==> src/rtl/pipe_ctrl_pkg.sv <==
// Shared types and constants for the pipeline controller.
package pipe_ctrl_pkg;

    localparam int unsigned PERF_W = 16;

    typedef enum logic [1:0] {
        BOOT = 2'd0,
        RUN  = 2'd1,
        HALT = 2'd2
    } state_t;

endpackage

==> src/rtl/pipe_ctrl_hazard_detect.sv <==
// Load-use hazard comparison between the ID-stage sources and an EX-stage load.
module hazard_detect #(
    parameter int unsigned REG_AW = 5
) (
    input  logic [REG_AW-1:0] id_rs1,
    input  logic [REG_AW-1:0] id_rs2,
    input  logic [REG_AW-1:0] ex_rd,
    input  logic              ex_mem_read,
    output logic              lu_stall
);

    // x0 is hard-wired zero, so a load targeting it never creates a dependency.
    assign lu_stall = ex_mem_read && (ex_rd != '0) &&
                      ((ex_rd == id_rs1) || (ex_rd == id_rs2));

endmodule

==> src/rtl/pipe_ctrl.sv <==
// Pipeline stall/flush controller: boot bubbles, hazard priority and halt/drain.
// Optional performance counters are enabled with the PIPE_PERF_EN macro.
module pipe_ctrl
    import pipe_ctrl_pkg::*;
#(
    parameter int unsigned BOOT_CYCLES = 2,
    parameter int unsigned REG_AW      = 5
) (
    input  logic              clk,
    input  logic              rst,
    input  logic [REG_AW-1:0] id_rs1,
    input  logic [REG_AW-1:0] id_rs2,
    input  logic [REG_AW-1:0] ex_rd,
    input  logic              ex_mem_read,
    input  logic              ex_branch_taken,
    input  logic              mem_req,
    input  logic              mem_ready,
    input  logic              halt,
    input  logic              resume,
    output logic              pc_en,
    output logic              ifid_en,
    output logic              ifid_flush,
    output logic              idex_en,
    output logic              idex_flush,
    output logic              exmem_en,
    output logic              memwb_en,
    output logic              halted
`ifdef PIPE_PERF_EN
    ,
    output logic [PERF_W-1:0] stall_cnt,
    output logic [PERF_W-1:0] flush_cnt
`endif
);

    localparam int unsigned BCNT_W = (BOOT_CYCLES > 1) ? $clog2(BOOT_CYCLES) : 1;

    state_t            state;
    state_t            state_next;
    logic [BCNT_W-1:0] boot_cnt;
    logic              boot_done;
    logic              lu_stall;
    logic              mem_wait;

    hazard_detect #(
        .REG_AW (REG_AW)
    ) u_hazard_detect (
        .id_rs1      (id_rs1),
        .id_rs2      (id_rs2),
        .ex_rd       (ex_rd),
        .ex_mem_read (ex_mem_read),
        .lu_stall    (lu_stall)
    );

    assign mem_wait  = mem_req && !mem_ready;
    // Last boot clock is the one where the counter reaches BOOT_CYCLES-1 (or at once for 0/1).
    assign boot_done = ((32'(boot_cnt) + 32'd1) >= BOOT_CYCLES);

    always_ff @(posedge clk or negedge rst) begin
        if (!rst) begin
            state <= BOOT;
        end else begin
            state <= state_next;
        end
    end

    always_ff @(posedge clk or negedge rst) begin
        if (!rst) begin
            boot_cnt <= '0;
        end else if ((state == BOOT) && !boot_done) begin
            boot_cnt <= boot_cnt + BCNT_W'(1);
        end
    end

    always_comb begin
        state_next = state;
        case (state)
            BOOT: if (boot_done) state_next = RUN;
            RUN:  if (halt && !mem_wait) state_next = HALT;
            HALT: if (resume) state_next = RUN;
            default: state_next = BOOT;
        endcase
    end

    // Control outputs; the defaults are the boot/reset bubble pattern.
    always_comb begin
        pc_en      = 1'b0;
        ifid_en    = 1'b0;
        ifid_flush = 1'b1;
        idex_en    = 1'b0;
        idex_flush = 1'b1;
        exmem_en   = 1'b0;
        memwb_en   = 1'b0;
        halted     = 1'b0;
        case (state)
            RUN: begin
                if (mem_wait) begin
                    ifid_flush = 1'b0;
                    idex_flush = 1'b0;
                end else if (ex_branch_taken) begin
                    pc_en    = 1'b1;
                    ifid_en  = 1'b1;
                    idex_en  = 1'b1;
                    exmem_en = 1'b1;
                    memwb_en = 1'b1;
                end else if (lu_stall) begin
                    // Hold PC and IF/ID; ID/EX loads a bubble while older stages advance.
                    ifid_flush = 1'b0;
                    idex_en    = 1'b1;
                    exmem_en   = 1'b1;
                    memwb_en   = 1'b1;
                end else begin
                    pc_en      = 1'b1;
                    ifid_en    = 1'b1;
                    ifid_flush = 1'b0;
                    idex_en    = 1'b1;
                    idex_flush = 1'b0;
                    exmem_en   = 1'b1;
                    memwb_en   = 1'b1;
                end
            end
            HALT: begin
                ifid_flush = 1'b0;
                idex_flush = 1'b0;
                exmem_en   = 1'b1;
                memwb_en   = 1'b1;
                halted     = 1'b1;
            end
            default: ;
        endcase
    end

`ifdef PIPE_PERF_EN
    logic stall_evt;
    logic flush_evt;

    assign stall_evt = (state == RUN) && (mem_wait || (!ex_branch_taken && lu_stall));
    assign flush_evt = (state == RUN) && !mem_wait && ex_branch_taken;

    // Saturating event counters.
    always_ff @(posedge clk or negedge rst) begin
        if (!rst) begin
            stall_cnt <= '0;
            flush_cnt <= '0;
        end else begin
            if (stall_evt && (stall_cnt != '1)) stall_cnt <= stall_cnt + PERF_W'(1);
            if (flush_evt && (flush_cnt != '1)) flush_cnt <= flush_cnt + PERF_W'(1);
        end
    end
`else
    // No performance counters in this build.
`endif

endmodule

==> config.mk <==
export PLATFORM = asap7
export DESIGN_NAME = pipe_ctrl
export DESIGN_NICKNAME = d
export VERILOG_FILES = /design/src/rtl/pipe_ctrl_pkg.sv /design/src/rtl/pipe_ctrl_hazard_detect.sv /design/src/rtl/pipe_ctrl.sv
export SDC_FILE = /design/constraint.sdc
export NUM_CORES = 1
export LEC_CHECK = 0
export BUFFER_PORTS_ARGS = -buffer_cell BUFx2_ASAP7_75t_R
export CORE_AREA = 1 1 5.1 5.3
export CORNER = WC
export DETAILED_ROUTE_END_ITERATION = 7
export DIE_AREA = 0 0 6.1 6.3
export PLACE_DENSITY = 0.69
export SYNTH_ARGS = -nofsm -noshare
export SYNTH_HDL_FRONTEND = slang
export SYNTH_SLANG_ARGS = --single-unit
==> constraint.sdc <==
# times in ps, capacitances in fF
create_clock -name clk -period 300 [get_ports clk]
set_clock_uncertainty 15 [all_clocks]
set_input_delay 15 -clock clk [delete_from_list [all_inputs] [get_ports clk]]
set_output_delay 15 -clock clk [all_outputs]
set_load 1 [all_outputs]
Word-level counts from Yosys, hierarchy flattened
Cells that the tools add are included.
{"block": "word_totals", "out_inout_bits": 8, "ff_bits": 3}
{"block": "op_classes", "add_sub_neg": 2, "muxes": 19, "reduce_logical": 12, "n_eq_ne": 7, "magnitude_cmp": 1}
{"operator": "2-to-1 mux 1 bit", "n": 12}
{"operator": "== test 5 bit", "n": 2}
{"operator": "2-to-1 mux 2 bit", "n": 3}
{"operator": "inequality test 2 bit, second input constant", "n": 3}
{"operator": "case mux 1 bit (2 select lines)", "n": 3}
{"operator": "case mux 2 bit (3 select lines)", "n": 1}
{"operator": "logical AND 1 bit", "n": 5}
{"operator": "nonzero test 5 bit", "n": 1}
{"operator": "logical NOT 1 bit", "n": 3}
{"operator": "AND reduction 3 bit", "n": 1}
{"operator": "adder 1 x 1 -> 2 bit, second input constant", "n": 1}
{"operator": "== test 2 x 1 -> 1 bit, second input constant", "n": 1}
{"operator": "== test 2 bit, second input constant", "n": 1}
{"operator": ">= comparator 2 bit, second input constant", "n": 1}
{"operator": "logical NOT 2 bit", "n": 1}
{"operator": "adder 1 bit, second input constant", "n": 1}
{"operator": "logical OR 1 bit", "n": 1}

Logic depth before layout (Yosys ltp)
Gate-level depths: netlist of run 1.
{"block": "logic_depth", "ltp_word": 7, "depth_mapped": 6, "depth_no_buf": 4}

Cells and area by module
From an unflattened synthesis of run 1, not the netlist that was laid out.
{"block": "hier_totals", "hier_cells": 44, "hier_area_um2": 5.978}
{"mod": "pipe_ctrl", "area_each_um2": 3.732, "n_inst": 1, "cells_each": 29}
{"mod": "hazard_detect", "area_each_um2": 2.245, "n_inst": 1, "cells_each": 15}

Worst setup path before layout of run 1
No wires, ideal clock.
{"block": "synth_path", "path_type": "flip-flop to flip-flop", "start": "reg state[0]", "end": "reg state[1]", "period_less_slack_ps": 333.9, "arrival_time_ps": 285.7, "stages_incl_launch_ff": 7, "slack_ps": -33.9, "path_cell_list": "DFFASRHQNx1 > INVx2 > AND2x2 > OA21x2 > BUFx3 > AO32x1 > BUFx2"}
{"block": "synth_via", "elab_chain_len": 3, "elab_cells_between_ends": 8, "cone_classes": "eq/ne: 5; mux: 1; reduce/logical: 2"}
{"item": "start: declaration", "line": "pipe_ctrl.sv:37", "text": "state_t state;"}
{"item": "start signal: assignment", "line": "pipe_ctrl.sv:62", "text": "state <= state_next;"}
{"item": "== test 2 x 1 -> 1 bit (tied with other cells)", "line": "pipe_ctrl.sv:76", "text": "case (state)"}
{"item": "inequality test 2 bit (no source line)"}
{"item": "AND reduction 3 bit (no source line)"}
Several ways; a longest one is shown, not always the timed one.
A chain may end at the register's enable or synchronous reset.

Worst setup path after layout of run 1
{"block": "layout_path", "start": "reg state[0]", "end": "out pc_en"}
{"block": "layout_via", "elab_chain_len": 2}
{"item": "== test 2 x 1 -> 1 bit", "line": "pipe_ctrl.sv:94", "text": "case (state)"}
{"item": "2-to-1 mux 1 bit", "line": "pipe_ctrl.sv:94"}
{"item": "end: declaration", "line": "pipe_ctrl.sv:20", "text": "output logic pc_en,"}
Every way passes these cells.

==> flow_summary.ini, run 1 <==
[synthesis]
synth_flop_cell = DFFASRHQNx1
synth.top_cells.by_area = XOR2x2, DFFASRHQNx1, AOI21x1, XOR2x1, OAI21x1
synth_cells = 41
ys_types = 20
synth_top_area_share_pct = 24.0
synth-seq-area-share_pct = 21.3
synth_area_um2 = 5.35
synth_top_area_cell = XOR2x2
yosys_warnings = 1
ys_ff_latch = 3
yosysMostFrequentCell = XOR2x2
syn_area_per_cell_um2 = 0.131
synth.top_cells.by_count = XOR2x2, AOI21x1, BUFx2, DFFASRHQNx1, INVx1
synthArstFlopShare_pct = 100

[run_status]
status = finished with violations
violations = setup timing

[finish]
area_delta_synth_final_pct = 94.0
fin_util_pct = 63.3
antenna-diode-count = 0
nNetsFinal = 116
nFillCells = 97
drive_above_1_share_pct = 75.0

[floorplanning]
num_rows = 15
coreArea_um2 = 16.4
io_pins = 31
die_w_um = 6.10
die_y_um = 6.30
fp.dieArea_um2 = 38.4
start_util_pct = 32.6

[sta]
setup_viol = 8
final.setup.tns_ps = -208
period_needed_ps = 331
period_share_pct = 110
rsz0062_at_grt = true
slew_violations = 0
worstMarginPinSlew_ps = 54.1
fmaxAchievable_mhz = 3020
finalWorstSetupSlack_ps = -31.0
slew_headroom_pct = 83.1
whs_ps = 8.65
hold_viol_final = 0

[placed_design]
dpl.hpwl_um = 115
io_buffers = 30
place_congestion = 0.459

[grt]
grt_pass1_wl_um = 213
grt_overflow = 0
grt_pass1_vias = 596
grt_start_max_net_pins = 6
grt_usage_pct = 4.31

[drt]
routedWlPerCell_um = 1.07
dr.pass1.iters = 2
drc = 0
routed_via_density = 4.44
num_vias = 542
postRouteAntennaNets = 0
initialDrtViolationCount = 8
drt_wl_total_um = 130

[pwr]
ir_worst_vdd_mv = 2.81
p_total_uw = 91.4
power_density_nw_per_um2 = 8810
leakagePower_nw = 120

[clock_tree]
cts_max_path_buffers = 2
cts_tree = done
cts_root_buf = BUFx2
h-tree-depth = 1
clk_pin_slew_ps = 14
cts_sinks = 3
cts_buffers = 3
insertion_delay_ps = 49

[hold_path]
hold_path.class = in -> async

[setup_path]
cp-end-kind = output port
r2r-start = state[0]
cp.required_ps = 270
critPathLaunchType = flip-flop
crit_type = reg -> out
worstPathArrival_ps = 301
crit_path_start = state[0]
cp_max_fo = 5

[job]
cap_violations = 0
[registers in the layout, summed over array words and instances, names as in the netlist]
register  flops
state         2
boot_cnt      1
[path summary, 6_finish.rpt]
check | endpoint | slack [ps] | cells past startpoint
min in group clk | state[1] | 11 | 3
hold reg to reg | boot_cnt | 70 | 1
setup reg to reg | state[0] | -28 | 6
setup / recovery | pc_en | -31 | 5
hold / removal | state[1] | 9 | 4
max in group asynchronous | boot_cnt | 244 | 4
[worst max-delay path, stage by stage, from the launching register on]
cell	delay, ps
DFFASRHQNx1	97
INVx2	22
AND2x4	31
OA21x2	40
OA21x2	37
BUFx3	25
[per-layer routing]
layer	part of all wire (%)	routed length (um)	up-vias	GRT usage (%)
M1	-	-	234	-
M2	30	39	255	7.72
M3	41	53	37	7.16
M4	14	18	16	1.95
M5	15	19	0	4.79
M6	0	0	0	0
M7	0	0	-	0
[metrics by stage]
stage / instances / cell area, um2 / setup WS (ps)
final: 122 / 10.4 / -31.0
after CTS: 118 / 10.0 / -31.1
after floorplan: 43 / 5.60 / -26.2
after detailed placement: 103 / 8.54 / -3.82
after global placement: 103 / 8.54 / -2.22
after global routing: 122 / 10.4 / -38.9
[cell type report]
type                       count  area, um2  share of cell area, %
inverter                       4      0.190                   1.83
tie                            3      0.131                   1.26
sequential                     3       1.14                   11.0
timing repair buffer          49       3.97                   38.2
clock buffer                   4      0.292                   2.81
multi-input combinational     29       3.79                   36.5
tap                           30      0.875                   8.43
[timing repair]
| action | 4_1_cts | 5_1_grt |
|---|---|---|
| setup buffers | 6 | 5 |
| hold endpoints to repair | 5 | 0 |
| endpoints found under the setup margin | 7 | 9 |
| pin swaps | 2 | 4 |
| hold buffers | 5 | 0 |
| gates resized for setup | 15 | 6 |
[logic make-up after synthesis]
family	synth area share [%]
other	0.817
AND/OR/NAND/NOR	13.4
XOR/XNOR	30.5
buffers and inverters	9.26
AO/OA/AOI/OAI	24.8
flip-flops	21.3
[placed cells by master (no fill, tap or decap), drive strengths merged]
cell type,Yosys,routed
AO21,2,2
OR5,3,3
DFFASRHQN,3,3
OAI21,2,2
AO32,1,1
INV,4,4
AND2,2,2
OR2,1,1
TIEHI,1,3
OA211,1,1
AO22,1,1
AOI21,3,3
NAND2,1,1
BUF,4,53
OA21,2,2
XOR2,10,10
[where the power goes]
| group | leakage (nW) | total [mW] | internal, mW | switching (mW) |
|---|---|---|---|---|
| combinational | 109 | 0.0641 | 0.0425 | 0.0215 |
| sequential | 7.86 | 0.0126 | 0.0110 | 0.00156 |
| clock | 3.77 | 0.0147 | 0.0103 | 0.00438 |
| total | 120 | 0.0914 | 0.0639 | 0.0274 |
(Power assumes the default switching activity.)
==> inputs of run 2 (changes only) <==
Settings changed: PLACE_DENSITY 0.69 to 0.66.
Clock period 300 ps to 310 ps, I/O delays scaled along.
==> run 2 against run 1 <==
  * The flow still finishes with violations (setup timing)
  * Count of clock-buffer cells in the layout unchanged
  * Hold slack gained 2.2 ps
  * Total power shrank 7.2%
  * Global-route usage rose by 0.17 points
  * Sequential power decreased by 3%
==> flow_summary.ini, run 2 (synthesized netlist as in run 1, its figures left out) <==
[finish]
stdcell_count = 120
nNetsFinal = 114
area_delta_synth_final_pct = 89.4
antenna-diode-count = 0
layout_commonest_cell = BUFx2
largest_reg_flops = 2
drive_above_1_share_pct = 74.4
largestRegisters = state x2, boot_cnt x1
fin_util_pct = 61.8
regMostFlops = state
final_cell_mix = BUFx2, BUFx3, XOR2x2

[sta]
slew_violations = 0
period_share_pct = 107
period_needed_ps = 332
finalWorstSetupSlack_ps = -21.7
hold_viol_final = 0
setup_viol = 8
slew_headroom_pct = 83.1
fmaxAchievable_mhz = 3010
worstMarginPinSlew_ps = 54.2
whs_ps = 10.9
rsz0062_at_grt = true

[floorplanning]
fp.dieArea_um2 = 38.4
io_pins = 31
num_rows = 15
die_w_um = 6.10
die_y_um = 6.30
coreArea_um2 = 16.4
start_util_pct = 32.6

[drt]
routedWlPerCell_um = 1.09
routed_via_density = 4.66
postRouteAntennaNets = 0
num_vias = 559
drc = 0
dr.pass1.iters = 1
initialDrtViolationCount = 0
drt_wl_total_um = 131

[grt]
grt_pass1_vias = 626
grt_usage_pct = 4.49
grt_pass1_wl_um = 221
grt_overflow = 0
grt_start_max_net_pins = 6

[setup_path]
critPathLaunchType = flip-flop
cp_slowest_cell = DFFASRHQNx1
crit_chain = INVx2 > AND2x4 > OA21x2 > OA21x2 > BUFx3
cp-end-kind = output port
worstPathArrival_ps = 301
reg2reg_depth = 6
critPathMaxStageDelay_ps = 96
cp.required_ps = 280
cp_max_fo = 5
crit_type = reg -> out
crit_top_cell = OA21x2

[pwr]
power_density_nw_per_um2 = 8380
ir_worst_vdd_mv = 2.13
leakagePower_nw = 116
p_total_uw = 84.9

[clock_tree]
cts_root_buf = BUFx2
clk_pin_slew_ps = 15
cts_max_path_buffers = 2
h-tree-depth = 1
insertion_delay_ps = 49
cts_buffers = 3
cts_tree = done
cts_sinks = 3

[run_status]
violations = setup timing
status = finished with violations

[hold_path]
hold_path.class = in -> async

[placed_design]
dp.cells = 102
io_buffers = 30
place_congestion = 0.468
dpl.hpwl_um = 113

[job]
cap_violations = 0
-- run 2: cell types whose count changed in the layout (fill, tap and decap cells not counted) --
cell,previous run,this run
BUFx3,12,10
BUFx6f,3,2
BUFx2,38,39
-- run 2: worst max-delay path, delay by kind of cell (launching register included) --
kind	cells	cell delay (ps)
AO/OA/AOI/OAI	2	78
buffers and inverters	2	47
flip-flops	1	96
AND/OR/NAND/NOR	1	31
-- run 2: where the power goes --
group | switching, mW | leakage, nW | internal [mW]
logic | 0.0203 | 105 | 0.0378
clock network | 0.00445 | 3.77 | 0.0100
registers | 0.00153 | 7.86 | 0.0107
total | 0.0263 | 116 | 0.0585
-- run 2: final timing paths --
path / from / endpoint / slack (ps)
hold reg to reg: boot_cnt / boot_cnt / 72
max in group asynchronous: rst / state[0] / 251
setup / recovery: state[0] / ifid_en / -22
hold / removal: rst / boot_cnt / 11
min in group clk: resume / state[0] / 17
setup reg to reg: state[0] / state[0] / -15
-- run 2: routing by layer --
layer  global-route usage (%)  up-vias  wire length, um
M1                          -      231                -
M2                       7.19      265               37
M3                       7.24       43               51
M4                       2.98       20               20
M5                       5.22        0               21
M6                          0        0                0
M7                          0        -                0
-- run 2: layout make-up --
cell class                      count  area (um2)
Inverter                            4       0.190
Tap cell                           30       0.875
Tie cell                            3       0.131
Multi-Input combinational cell     29        3.79
Sequential cell                     3        1.14
Timing Repair Buffer               47        3.72
Clock buffer                        4       0.292
Fill cell                         103        6.27
-- run 2: stage by stage --
stage               setup slack [ps]  cell area [um2]  TNS [ps]
CTS                            -22.5             9.64     -99.1
detailed placement              6.29             8.47         0
floorplan                      -16.3             5.58     -16.9
global route                   -34.0             10.1      -217
finish                         -21.7             10.1      -129
global placement                5.64             8.47         0
-- run 2: what timing repair did --
action / 4_1_cts / 5_1_grt
hold buffers: 6 / 0
setup endpoints to repair: 6 / 8
cloned: 0 / 0
setup buffers: 4 / 4
gates resized for setup: 7 / 8
pin swaps: 2 / 3
endpoints found under the hold margin: 5 / 0
==> inputs of run 3 (changes only) <==
Settings changed: BUFFER_PORTS_ARGS -buffer_cell BUFx2_ASAP7_75t_R to not set, DONT_BUFFER_PORTS set to 1, GPL_TIMING_DRIVEN set to 0, PLACE_DENSITY 0.66 to 0.49.
==> run 3 against run 2 <==
  * The flow still finishes with violations (setup timing)
  * Register-to-register slack got worse by 7 ps
  * Setup slack worse by 19 ps
  * Combinational power is 33% lower
  * Routed wire length shrank 8.4%
  * Critical path type unchanged
  * Largest cell class unchanged
==> flow_summary.ini, run 3 (synthesized netlist as in run 1, its figures left out) <==
[hold_path]
min-delay-start = halt
hold_path_depth = 3
hold_path.class = in -> reg
min_to = state[0]

[clock_tree]
cts_buffers = 3
clk_pin_slew_ps = 13
cts_sinks = 3
cts_max_path_buffers = 2
cts_tree = done
cts_root_buf = BUFx2
insertion_delay_ps = 49
h-tree-depth = 1

[floorplanning]
io_pins = 31
coreArea_um2 = 16.4
die_w_um = 6.10
start_util_pct = 32.6
die_y_um = 6.30
fp.dieArea_um2 = 38.4
num_rows = 15

[sta]
finalWorstSetupSlack_ps = -40.4
period_needed_ps = 350
worstMarginPinSlew_ps = 55.4
final.setup.tns_ps = -141
slew_headroom_pct = 82.7
setup_viol = 7
fmaxAchievable_mhz = 2850
hold_viol_final = 0
rsz0062_at_grt = true
period_share_pct = 113
slew_violations = 0

[placed_design]
place_congestion = 0.479
place_ws_ps = -25.8
dpl.hpwl_um = 105
io_buffers = 0
dp.cells = 73

[finish]
largestRegisters = state x2, boot_cnt x1
nFillCells = 84
regMostFlops = state
stdcell_count = 88
nNetsFinal = 82
antenna-diode-count = 0
area_delta_synth_final_pct = 41.4
drive_above_1_share_pct = 60.3
layout_commonest_cell = BUFx2
fin_util_pct = 46.1
final_cell_mix = BUFx2, XOR2x2
largest_reg_flops = 2

[grt]
grt_pass1_vias = 497
grt_pass1_wl_um = 187
grt_start_max_net_pins = 6
grt_usage_pct = 3.90
grt_overflow = 0

[setup_path]
r2r-start = state[0]
crit_top_cell = OA21x2
critPathLaunchType = flip-flop
r2r_slack_ps = -22
worstPathArrival_ps = 320
cp_max_fo = 5
crit_chain = INVx2 > AND2x4 > OA21x2 > BUFx6f > OA21x2 > BUFx3
r2r-end = state[0]
crit_type = reg -> out
cp-end-kind = output port
reg2reg_depth = 6
cp_slowest_cell = DFFASRHQNx1
critPathMaxStageDelay_ps = 99
cp.required_ps = 280

[drt]
num_vias = 428
routed_via_density = 4.86
initialDrtViolationCount = 8
postRouteAntennaNets = 0
routedWlPerCell_um = 1.36
dr.pass1.iters = 2
drt_wl_total_um = 120
drc = 0

[job]
cap_violations = 0

[run_status]
violations = setup timing
status = finished with violations

[pwr]
leakagePower_nw = 71.6
ir_worst_vdd_mv = 2.39
power_density_nw_per_um2 = 8640
run 3: cell types whose count changed in the layout (fill, tap and decap cells not counted), sizes merged:
cell,change
BUF,-32
run 3: worst max path at each step:
stage,slack [ps],cells past startpoint,to,start
after floorplan,-16,6,state[1],state[0]
after global placement,-24,6,state[1],state[0]
after detailed placement,-26,6,state[1],state[0]
after CTS,-40,6,pc_en,state[0]
after global routing,-48,6,pc_en,state[0]
final,-40,6,pc_en,state[0]
run 3: metal layers:
| metal | wire (um) | share of wire [%] | GRT usage [%] |
|---|---|---|---|
| M6 | 0 | 0 | 0 |
| M7 | 0 | 0 | 0 |
| M5 | 21 | 18 | 4.46 |
| M4 | 17 | 14 | 2.41 |
| M3 | 53 | 44 | 7.08 |
| M2 | 28 | 23 | 5.53 |
run 3: layout make-up:
cell class	count	area, um2	share of cell area, %
buffer	4	0.408	5.39
clock buffer	4	0.292	3.85
inverter	4	0.190	2.50
multi-input combinational	29	3.73	49.3
sequential	3	1.14	15.0
tap	30	0.875	11.6
tie	3	0.131	1.73
timing repair buffer	11	0.802	10.6
run 3: worst max-delay path: cells and delay by family, from the launching register on:
kind | cells | cell delay [ps]
flip-flops | 1 | 99
AND/OR/NAND/NOR | 1 | 29
buffers and inverters | 3 | 74
AO/OA/AOI/OAI | 2 | 68
run 3: where the power goes:
group	internal, mW	switching (mW)
sequential	0.0107	0.00162
clock	0.0100	0.00428
combinational	0.0237	0.0150
total	0.0444	0.0209
run 3: repair_timing:
item | in CTS | in global routing
hold endpoints to repair | 5 | 0
hold buffers | 7 | 0
pin swaps | 2 | 0
endpoints found under the setup margin | 7 | 7
gates resized for setup | 1 | 0
setup buffers | 3 | 1
gates cloned | 0 | 0
run 3: metrics by stage:
step	cell area, um2	hold slack, ps	power, mW
2_1_floorplan	5.58	-27.7	0.0423
3_3_place_gp	6.46	-27.7	0.0444
3_5_place_dp	6.46	-27.7	0.0449
4_1_cts	7.49	3.05	0.0646
5_1_grt	7.57	7.50	0.0679
6_report	7.57	4.33	0.0654
